## src/rtl/code_breaker.sv

```systemverilog
// code_breaker: guess-entry and scoring engine for the Mastermind datapath.
// Latches the secret from the code-maker stage, collects four 3-bit digits
// from the breaker player, scores exact then partial matches over six
// cycles (EXACT, 4x PARTIAL, REPORT), counts guesses and flags win/lose.
// Ports:
//   clk, reset (async, active low)
//   started, active_p, secret[11:0]  - code-maker handoff, sampled in IDLE
//   enterA, enterB, SW[2:0]          - digit entry pulses and value
//   new_game                         - leaves DONE
//   breaker, guess_out[11:0], exact[2:0], partial[2:0], fb_valid,
//   guess_cnt[3:0], busy, win, lose  - registered / state-decoded outputs
module code_breaker #(
  parameter int MAX_GUESSES = 6
) (
  input  logic        clk,
  input  logic        reset,
  input  logic        started,
  input  logic        active_p,
  input  logic [11:0] secret,
  input  logic        enterA,
  input  logic        enterB,
  input  logic [2:0]  SW,
  input  logic        new_game,
  output logic        breaker,
  output logic [11:0] guess_out,
  output logic [2:0]  exact,
  output logic [2:0]  partial,
  output logic        fb_valid,
  output logic [3:0]  guess_cnt,
  output logic        busy,
  output logic        win,
  output logic        lose
);

  typedef enum logic [2:0] {
    IDLE    = 3'd0,
    ENTRY   = 3'd1,
    EXACT   = 3'd2,
    PARTIAL = 3'd3,
    REPORT  = 3'd4,
    DONE    = 3'd5
  } state_t;

  state_t      state;
  logic [11:0] code_reg;
  logic [1:0]  dig_cnt;
  logic [1:0]  idx;
  logic [3:0]  g_used;
  logic [3:0]  s_used;

  // Digit k sits at [11-3k -: 3]; the first digit entered ends up in k=0.
  logic [3:0][2:0] g_dig, c_dig;
  logic [3:0]      eq;

  for (genvar k = 0; k < 4; k++) begin : g_digit
    assign g_dig[k] = guess_out[11-3*k -: 3];
    assign c_dig[k] = code_reg[11-3*k -: 3];
    assign eq[k]    = (g_dig[k] == c_dig[k]);
  end

  logic [2:0] exact_sum;
  always_comb begin
    exact_sum = '0;
    for (int k = 0; k < 4; k++) exact_sum = exact_sum + {2'b00, eq[k]};
  end

  // Lowest-index unused secret digit equal to guess digit idx. Scanning
  // downward lets the lowest match overwrite any higher one.
  logic       hit;
  logic [1:0] hit_pos;
  always_comb begin
    hit     = 1'b0;
    hit_pos = 2'd0;
    for (int j = 3; j >= 0; j--) begin
      if (!s_used[j] && (c_dig[j] == g_dig[idx])) begin
        hit     = 1'b1;
        hit_pos = 2'(j);
      end
    end
  end

  // Only the breaker's own enter counts, even if both pulse together.
  logic accept;
  assign accept = breaker ? enterB : enterA;

  assign fb_valid = (state == REPORT);
  assign busy     = (state == EXACT) || (state == PARTIAL) || (state == REPORT);

  always_ff @(posedge clk or negedge reset) begin
    if (!reset) begin
      state     <= IDLE;
      code_reg  <= '0;
      breaker   <= 1'b0;
      guess_out <= '0;
      exact     <= '0;
      partial   <= '0;
      guess_cnt <= '0;
      win       <= 1'b0;
      lose      <= 1'b0;
      dig_cnt   <= '0;
      idx       <= '0;
      g_used    <= '0;
      s_used    <= '0;
    end else begin
      case (state)
        IDLE: if (started) begin
          code_reg  <= secret;
          breaker   <= ~active_p;
          guess_out <= '0;
          exact     <= '0;
          partial   <= '0;
          guess_cnt <= '0;
          win       <= 1'b0;
          lose      <= 1'b0;
          dig_cnt   <= '0;
          state     <= ENTRY;
        end
        ENTRY: if (accept) begin
          guess_out <= {guess_out[8:0], SW};
          dig_cnt   <= dig_cnt + 2'd1;   // wraps to 0 on the 4th digit
          if (dig_cnt == 2'd3) state <= EXACT;
        end
        EXACT: begin
          exact   <= exact_sum;
          g_used  <= eq;
          s_used  <= eq;
          partial <= '0;
          idx     <= '0;
          state   <= PARTIAL;
        end
        PARTIAL: begin
          if (!g_used[idx] && hit) begin
            s_used[hit_pos] <= 1'b1;
            partial         <= partial + 3'd1;
          end
          idx <= idx + 2'd1;
          if (idx == 2'd3) begin
            guess_cnt <= guess_cnt + 4'd1;
            state     <= REPORT;
          end
        end
        REPORT: begin
          if (exact == 3'd4) begin
            win   <= 1'b1;
            state <= DONE;
          end else if (guess_cnt == 4'(MAX_GUESSES)) begin
            lose  <= 1'b1;
            state <= DONE;
          end else begin
            state <= ENTRY;
          end
        end
        DONE: if (new_game) begin
          // Leaving a finished game clears the scoreboard so the next
          // game starts from a blank display.
          breaker   <= 1'b0;
          guess_out <= '0;
          exact     <= '0;
          partial   <= '0;
          guess_cnt <= '0;
          win       <= 1'b0;
          lose      <= 1'b0;
          state     <= IDLE;
        end
        default: state <= IDLE;
      endcase
    end
  end

endmodule

```

## config.mk

```make
export PLATFORM = asap7
export DESIGN_NAME = code_breaker
export DESIGN_NICKNAME = d
export VERILOG_FILES = /design/src/rtl/code_breaker.sv
export SDC_FILE = /design/constraint.sdc
export NUM_CORES = 1
export LEC_CHECK = 0
export BUFFER_PORTS_ARGS = -buffer_cell BUFx3_ASAP7_75t_R
export CAP_MARGIN = 10
export CORE_MARGIN = 1
export CORE_UTILIZATION = 59
export CORNER = TC
export CTS_BUF_LIST = BUFx8_ASAP7_75t_R
export DETAILED_ROUTE_END_ITERATION = 12
export PLACE_DENSITY = 0.83
export SLEW_MARGIN = 10
export SYNTH_ARGS = -nofsm -noshare
export SYNTH_HDL_FRONTEND = slang
export SYNTH_SLANG_ARGS = --single-unit
export TNS_END_PERCENT = 30
```

## constraint.sdc

```tcl
# times in ps, capacitances in fF
create_clock -name clk -period 400 [get_ports clk]
set_clock_uncertainty 20 [all_clocks]
set_input_delay 20 -clock clk [delete_from_list [all_inputs] [get_ports clk]]
set_output_delay 20 -clock clk [all_outputs]
set_load 5 [all_outputs]
```

# After elaboration in Yosys (flattened, before gate mapping)
# Index checks and enable logic that the tools add are counted.
[word_totals]
wordCells = 134
input_bits = 22
ff_bits = 52
[classes]
reduce_logical = 33
bitwise_logic = 2
eq_ne = 26
n_mux = 50
magnitude_cmp = 3
addsub = 7
[op_table]
columns = ["op", "count"]
rows = [
  ["$mux W12", 3],
  ["$pmux W12 S3", 1],
  ["$mux W3", 10],
  ["$eq A3 B3 Y1", 8],
  ["$pmux W3 S6", 1],
  ["$mux W4", 4],
  ["$reduce_and A4 Y1", 4],
  ["$mux W1", 13],
  ["$mux W2", 6],
  ["$pmux W3 S4", 1],
  ["$pmux W4 S3", 1],
  ["$reduce_bool A3 Y1", 4],
  ["$ne A2 B2 Y1 const B", 5],
  ["$reduce_and A5 Y1", 2],
  ["$eq A3 B3 Y1 const B", 3],
  ["$pmux W3 S3", 1],
  ["$reduce_and A3 Y1", 3],
  ["$ne A2 B1 Y1 const B", 4],
  ["$pmux W2 S2", 2],
  ["$pmux W4 S2", 1],
  ["$bmux W3 S2", 1],
  ["$eq A3 B2 Y1 const B", 2],
  ["$logic_and A1 B1 Y1", 6],
  ["$lt A2 B3 Y1 const B", 2],
  ["22 further kinds", 33],
]

# Longest topological paths before layout
# Gate-level depths: netlist (run 1).
[logic_depth]
word_depth = 15
mapped_depth = 9
mapped_depth_nobuf = 8

# Worst setup path before layout (run 1)
# No wires, ideal clock.
[synth_timing]
path_kind = "flip-flop to flip-flop"
startpoint = "reg idx[1]"
endpoint = "reg partial[2]"
setup_time_ps = 18.5
n_path_buf = 0
slack_ps = 25.2
arrival_ps = 336.3
stages_incl_launch_ff = 9
cell_sequence = "DFFASRHQNx1 INVx1 OA211x2 OR2x6 OR3x1 AOI211x1 OA31x2 AND4x1 OR3x2"
[synth_via]
elab_chain_len = 11
word_cells_on_any_way = 20
classes_between = "eq/ne: 5; mux: 8; reduce/logical: 7"
[synth_lines]
columns = ["item", "line", "source"]
rows = [
  ["start: declaration", "47", "logic [1:0] idx;"],
  ["start signal: assignment", "136", "idx <= idx + 2'd1;"],
  ["$bmux W3 S2", "75", "if (!s_used[j] && (c_dig[j] == g_dig[idx])) begin"],
  ["$mux W3 (not written as such)", "75", ""],
  ["$eq A3 B3 Y1", "75", ""],
  ["$logic_and A1 B1 Y1", "75", ""],
  ["$mux W1 (4 in a row)", "75", ""],
  ["$logic_and A1 B1 Y1 *", "132", "if (!g_used[idx] && hit) begin"],
  ["$ne A2 B1 Y1 (no source line) *", "--", ""],
  ["$reduce_and A4 Y1 (no source line) *", "--", ""],
  ["end signal: assignment", "134", "partial <= partial + 3'd1;"],
  ["end: declaration", "27", "output logic [2:0] partial,"],
]
# Every way passes the cells marked *; elsewhere a longest branch is shown, timed or not. The select of a mux whose other input is x is not followed.
# A chain may end at the register's enable or synchronous reset.

# Final worst setup path (run 1)
[layout_timing]
startpoint = "reg idx[0]"
endpoint = "reg partial[2]"
# Same word-level chain as after synthesis.

==> results of run 1 <==
## worst max path at each step
stage | cells after the start | slack (ps) | endpoint
global route | 8 | 7 | partial[2]$_DFFE_PN0P_
floorplan | 8 | 25 | partial[2]$_DFFE_PN0P_
finish | 9 | 18 | partial[2]$_DFFE_PN0P_
detailed placement | 9 | 22 | partial[2]$_DFFE_PN0P_
CTS | 9 | 18 | partial[2]$_DFFE_PN0P_
global placement | 9 | 29 | partial[2]$_DFFE_PN0P_
## worst max-delay path: stages, from the launching register on
cell and delay (ps):
DFFASRHQNx1 60, BUFx6f 30, NAND2x1 12, OA211x2 42, OR2x6 31, OR3x1 35
AOI211x1 30, OA31x2 52, AND4x1 34, OR3x2 17
## cell usage in the layout (no fill, tap or decap), drive strengths merged
cell / n
AO211: 2
OAI21: 5
NAND2: 18
OR4: 2
AO22: 1
INV: 47
NAND3: 2
AO32: 3
DFFASRHQN: 52
AND4: 4
BUF: 93
AOI21: 4
OR3: 13
AND5: 2
NOR2: 25
OA21: 10
OA211: 11
AO221: 1
AND2: 11
OA31: 1
TIEHI: 52
AOI211: 3
OR2: 4
AND3: 32
AO33: 2
FA: 1
XNOR2: 15
XOR2: 8
OA22: 1
AO21: 45
OAI22: 2
## what timing repair did
item	in CTS	in global routing
setup buffers	0	0
hold buffers	33	0
hold endpoints to repair	68	0
## stage by stage
| stage | util [%] | hold slack (ps) |
|---|---|---|
| after floorplan | - | -21.2 |
| after global placement | 71.5 | 23.2 |
| after detailed placement | 71.5 | 23.3 |
| after CTS | 76.1 | 0.128 |
| after global routing | 76.1 | 0.753 |
| final | 76.1 | -0.121 |
## power groups by stage
| stage | sequential (mW) | combinational, mW | clock (mW) |
|---|---|---|---|
| 2_1_floorplan | 0.268 | 0.563 | 0 |
| 3_5_place_dp | 0.284 | 0.636 | 0 |
| 4_1_cts | 0.280 | 0.643 | 0.102 |
| 6_report | 0.280 | 0.646 | 0.102 |
| 3_3_place_gp | 0.283 | 0.627 | 0 |
| 5_1_grt | 0.285 | 0.674 | 0.105 |
## cell type report
class,count,area [µm²]
Timing Repair Buffer,88,7.28
Tap cell,64,1.87
Clock buffer,5,0.875
Multi-Input combinational cell,228,24.0
Sequential cell,52,19.7
Inverter,44,1.92
Clock inverter,3,0.277
Tie cell,52,2.27
Fill cell,367,18.3
## routing by layer
| layer | share of wire (%) | up-vias | track usage [%] |
|---|---|---|---|
| M1 | - | 1358 | - |
| M2 | 35 | 1966 | 22.6 |
| M3 | 50 | 245 | 19.8 |
| M4 | 10 | 43 | 2.21 |
| M5 | 4.7 | 0 | 3.47 |
| M6 | 0 | 0 | 0 |
| M7 | 0 | - | 0 |
## cells by family after synthesis
| group | Yosys count | synth area share, % |
|---|---|---|
| AO/OA/AOI/OAI | 91 | 21.1 |
| flip-flops | 52 | 42.2 |
| buffers and inverters | 57 | 6.30 |
| XOR/XNOR | 23 | 7.89 |
| other | 1 | 0.0936 |
| AND/OR/NAND/NOR | 113 | 22.0 |
| adder cells (fa/ha/maj) | 1 | 0.437 |
==> run_results.csv, run 1 <==
group,metric,value,unit
logic_synthesis,syn_area,46.7,µm²
worst_hold_path,hold-path-cell-count,4,
logic_synthesis,synth_warnings,1,
clocking,h-tree-depth,2,
placed_design,dp_hpwl,705,µm
logic_synthesis,synth.avg_cell_area,0.138,µm²
setup_path,critical_path_class,"flop to flop",
clocking,cts-root-buf,"BUFx8",
sta,post-route-period-util,95.4,%
placed_design,preCtsSetupSlack,22.0,ps
route,wl_per_cell,1.75,µm
power_and_ir_drop,p_leak,42.3,nW
sta,finalSetupViolCount,0,
route,via_per_inst,6.74,
route,first_iter_violations,118,
setup_path,rr_worst_depth,9,
sta,slew_violations,0,
layout,final_area,58.2,µm²
floorplanning,ios,49,
floorplanning,die_h,10.9,µm
logic_synthesis,synth_largest_area_cell,"DFFASRHQNx1",
run_status,outcome,"finished with violations",
flow_run,max_cap_violations,0,
logic_synthesis,ys_types,34,
worst_hold_path,hold_class,"input port to flop",
logic_synthesis,yosys.area.top_type_share,42.2,%
sta,layout_min_cycle_time,382,ps
route,drc_errors,0,
floorplanning,row_count,32,
logic_synthesis,synth_cells,338,
global_routing,grt_pass1_wl,1530,µm
layout,stdcell_count,536,
setup_path,r2r_slack,18,ps
route,vias,3612,
layout,antenna_cells,0,
setup_path,crit_required,415,ps
logic_synthesis,synthTopCellsByCount,"52 x DFFASRHQNx1, 45 x AO21x1, 44 x INVx1",
power_and_ir_drop,p_switching,0.453,mW
logic_synthesis,ys_seq_area_share,42.2,%
power_and_ir_drop,vdd_drop_max,5810,µV
route,drtAntennaViolNets,0,
route,dr_wl_m3,470,µm
clocking,clk_path_buf_depth,2,
route,routed_wirelength,938,µm
sta,rsz0062_at_grt,"false",
clocking,cts_sinks,52,
setup_path,regToRegEndpoint,"partial[2]$_DFFE_PN0P_",
clocking,path_clk_slew,23,ps
route,dr.pass1.iters,4,
power_and_ir_drop,internal_power,0.575,mW
route,wl_m4,98,µm
clocking,postCtsResizedCells,0,
layout,drive_gt1_share,34.3,%
power_and_ir_drop,finalPower,1.03,mW
placed_design,place_area,54.7,µm²
sta,tns,0,ps
floorplanning,initial_core_util,61.1,%
sta,hold_viol_final,1,
sta,fmax,2620,MHz
setup_path,crit_start,"idx[0]$_DFFE_PN0P_",
layout,syn_to_final_growth,24.6,%
placed_design,portBuffers,48,
power_and_ir_drop,power.density,17700,nW/µm²
layout,final_nets,494,
logic_synthesis,ys.flop_type,"DFFASRHQNx1",
setup_path,cp-end-kind,"flop",
power_and_ir_drop,power.share.sequential,27.3,%
setup_path,arrival,396,ps
logic_synthesis,yosysMostFrequentCell,"DFFASRHQNx1",
clocking,cts_inserted_buffers,5,
power_and_ir_drop,clkPwrFrac,9.9,%
sta,timing.final.ws_setup,18.4,ps
placed_design,routabilityCongestion,0.604,
setup_path,critPathMaxFanout,20,
sta,worst_hold_slack,-0.121,ps
global_routing,grt_max_degree,53,
worst_hold_path,hold_path_end,"code_reg[1]$_DFFE_PN0P_",
global_routing,grt_pass1_vias,3320,
floorplanning,die_area,119,µm²
logic_synthesis,ys_ff_latch,52,
global_routing,globalRoute.totalOverflow,0,
global_routing,grtUsageTotal,9.86,%
clocking,cts_tree,"built",
sta,tightestPinTransition,223,ps
power_and_ir_drop,p_sw_share,44.1,%
setup_path,start_kind,"flop",
power_and_ir_drop,combPwrFrac,62.8,%
logic_synthesis,synthArstFlopShare,100,%
clocking,clock_latency,51,ps
floorplanning,dieWidth,10.9,µm
logic_synthesis,yosys-top-cells-area,"DFFASRHQNx1 42%, AO21x1 8.4%, AND3x1 6.0%",
run_status,violations,"negative hold slack",
floorplanning,core_area,76.5,µm²
setup_path,rr_startpoint,"idx[0]$_DFFE_PN0P_",
route,wl_m2,325,µm
placed_design,dp_cells,495,
sta,worst_slew_margin_rel,30.3,%
worst_hold_path,min-delay-start,"secret[1]",
Note: power is estimated with default switching activity, not from simulation.
==> run 2: changes to the inputs <==
CORE_UTILIZATION = 54   (was 59)
PLACE_DENSITY = 0.8   (was 0.83)
RECOVER_POWER = 100   (was default)
clock period = 330 ps   (was 400 ps; I/O delays follow)
==> run 2 against run 1 <==
The flow finishes with violations (negative setup slack). Via count increased by 7.0%. Routed wire length increased by 7.4%. Clock power increased by 13%. Setup slack got worse by 63 ps. Global-route usage increased by 0.12 points. Register-to-register slack got worse by 63 ps. Sequential power increased by 15%. Critical path type unchanged. Largest cell class unchanged.
==> run_results.csv, run 2 (same netlist as run 1, synthesis figures left out) <==
group,metric,value,unit
sta,fmax,2670,MHz
clocking,h-tree-depth,2,
power_and_ir_drop,vdd_drop_max,6600,µV
clocking,cts_sinks,52,
layout,fin_util,74.3,%
run_status,outcome,"finished with violations",
floorplanning,initial_core_util,55.1,%
placed_design,portBuffers,48,
floorplanning,dieWidth,11.3,µm
clocking,clk_path_buf_depth,2,
route,first_iter_violations,114,
global_routing,grtUsageTotal,9.97,%
global_routing,grt_pass1_vias,3652,
route,via_per_inst,6.48,
sta,slew_violations,0,
floorplanning,row_count,34,
floorplanning,die_area,128,µm²
floorplanning,die_h,11.3,µm
sta,timing.final.ws_setup,-44.3,ps
power_and_ir_drop,power.density,22200,nW/µm²
setup_path,critPathMaxFanout,7,
layout,final_area,62.9,µm²
global_routing,grt_max_degree,53,
sta,layout_min_cycle_time,374,ps
global_routing,grt_pass1_wl,1640,µm
layout,final_nets,552,
layout,syn_to_final_growth,34.7,%
sta,post-route-period-util,113,%
layout,drive_gt1_share,42.5,%
setup_path,crit_required,343,ps
layout,antenna_cells,0,
setup_path,arrival,388,ps
clocking,clock_latency,50,ps
route,vias,3866,
setup_path,max_stage_delay,67,ps
sta,hold_viol_final,0,
layout,fillerInstances,426,
route,drtAntennaViolNets,0,
sta,tns,-259,ps
clocking,cts_tree,"built",
route,wl_per_cell,1.69,µm
floorplanning,ios,49,
placed_design,routabilityCongestion,0.575,
sta,finalSetupViolCount,10,
worst_hold_path,hold_class,"input port to flop",
route,routed_wirelength,1010,µm
layout,mostFrequentLayoutCells,"79 x BUFx2, 66 x BUFx3, 52 x DFFASRHQNx1, 52 x TIEHIx1, 45 x AO21x1",
global_routing,globalRoute.totalOverflow,0,
sta,rsz0062_at_grt,"true",
clocking,cts_inserted_buffers,5,
route,drc_errors,0,
setup_path,critical_path_class,"flop to flop",
route,dr.pass1.iters,6,
clocking,path_clk_slew,18,ps
setup_path,cp_slowest_cell,"DFFASRHQNx1",
clocking,cts-root-buf,"BUFx8",
placed_design,place_area,58.2,µm²
setup_path,crit_chain,"BUFx6f -> NAND2x1 -> OA211x2 -> OR2x6 -> OR3x1 -> AOI211x1 -> OA31x2 -> AND4x1 -> OR3x2",
setup_path,cp-end-kind,"flop",
flow_run,max_cap_violations,0,
setup_path,r2r_slack,-44,ps
setup_path,start_kind,"flop",
sta,tightestPinTransition,244,ps
sta,worst_slew_margin_rel,23.9,%
power_and_ir_drop,p_leak,48.0,nW
run_status,violations,"negative setup slack",
floorplanning,core_area,84.8,µm²
layout,final_common_cell,"BUFx2",
placed_design,dp_hpwl,743,µm
## run 2: changes by cell type in the layout (fill, tap and decap cells not counted), moves of 2 or more
cell	delta
BUFx2	+46
NOR2x2	+3
BUFx3	+12
NOR2x1	-3
AND3x1	-2
INVx3	+2
## run 2: final cells by class
type	instances	area [µm²]	area share, %
Sequential cell	52	19.7	31.3
Timing Repair Buffer	146	11.7	18.6
Inverter	44	1.94	3.08
Tap cell	68	1.98	3.15
Multi-Input combinational cell	228	24.3	38.7
Tie cell	52	2.27	3.61
Clock inverter	2	0.146	0.232
Clock buffer	5	0.875	1.39
## run 2: worst paths after layout
check                                      start                       end  depth (start not counted)
max in group asynchronous                  reset  guess_out[8]$_DFFE_PN0P_                          3
max                           idx[0]$_DFFE_PN0P_    partial[2]$_DFFE_PN0P_                          9
min in group asynchronous                  reset   code_reg[9]$_DFFE_PN0P_                          3
max reg2reg                   idx[0]$_DFFE_PN0P_    partial[2]$_DFFE_PN0P_                          9
min                                   secret[11]  code_reg[11]$_DFFE_PN0P_                          4
min reg2reg                g_used[2]$_DFFE_PN0P_     g_used[2]$_DFFE_PN0P_                          1
## run 2: critical path: cells and delay by family (launching register included)
kind	cells	cell delay [ps]
DFF	1	67
buffers and inverters	1	27
AOI/OAI and AO/OA	3	120
and+or+nand+nor	5	122
## run 2: per-layer routing
metal | wire length (µm) | GRT usage, % | vias to the layer above
M1 | - | - | 1473
M2 | 342 | 22.2 | 2103
M3 | 526 | 21.5 | 248
M4 | 104 | 2.36 | 42
M5 | 34 | 2.55 | 0
M6 | 0 | 0 | 0
M7 | 0 | 0 | -
## run 2: stage by stage
step / std cells / hold WS (ps) / power [mW] / setup WS [ps]
2_1_floorplan: 389 / -24.7 / 1.01 / -32.7
3_3_place_gp: 537 / 19.6 / 1.20 / -37.8
3_5_place_dp: 537 / 20.0 / 1.21 / -43.3
4_1_cts: 593 / 0.350 / 1.38 / -43.9
5_1_grt: 597 / 0.441 / 1.44 / -51.3
6_report: 597 / 1.96 / 1.39 / -44.3
## run 2: repair_timing
item | in CTS | in global routing
hold buffers | 45 | 0
resized for setup | 5 | 2
setup buffers | 3 | 4
setup endpoints to repair | 9 | 11
cloned | 1 | 0
endpoints found under the hold margin | 69 | 0
pin swaps | 11 | 6
## run 2: where the power goes
| part | leakage (nW) | internal [mW] | total, mW | switching [mW] |
|---|---|---|---|---|
| Clock | 1.35 | 0.0544 | 0.115 | 0.0605 |
| Sequential | 8.30 | 0.256 | 0.323 | 0.0662 |
| Combinational | 38.4 | 0.497 | 0.957 | 0.459 |
| Total | 48.0 | 0.808 | 1.39 | 0.586 |
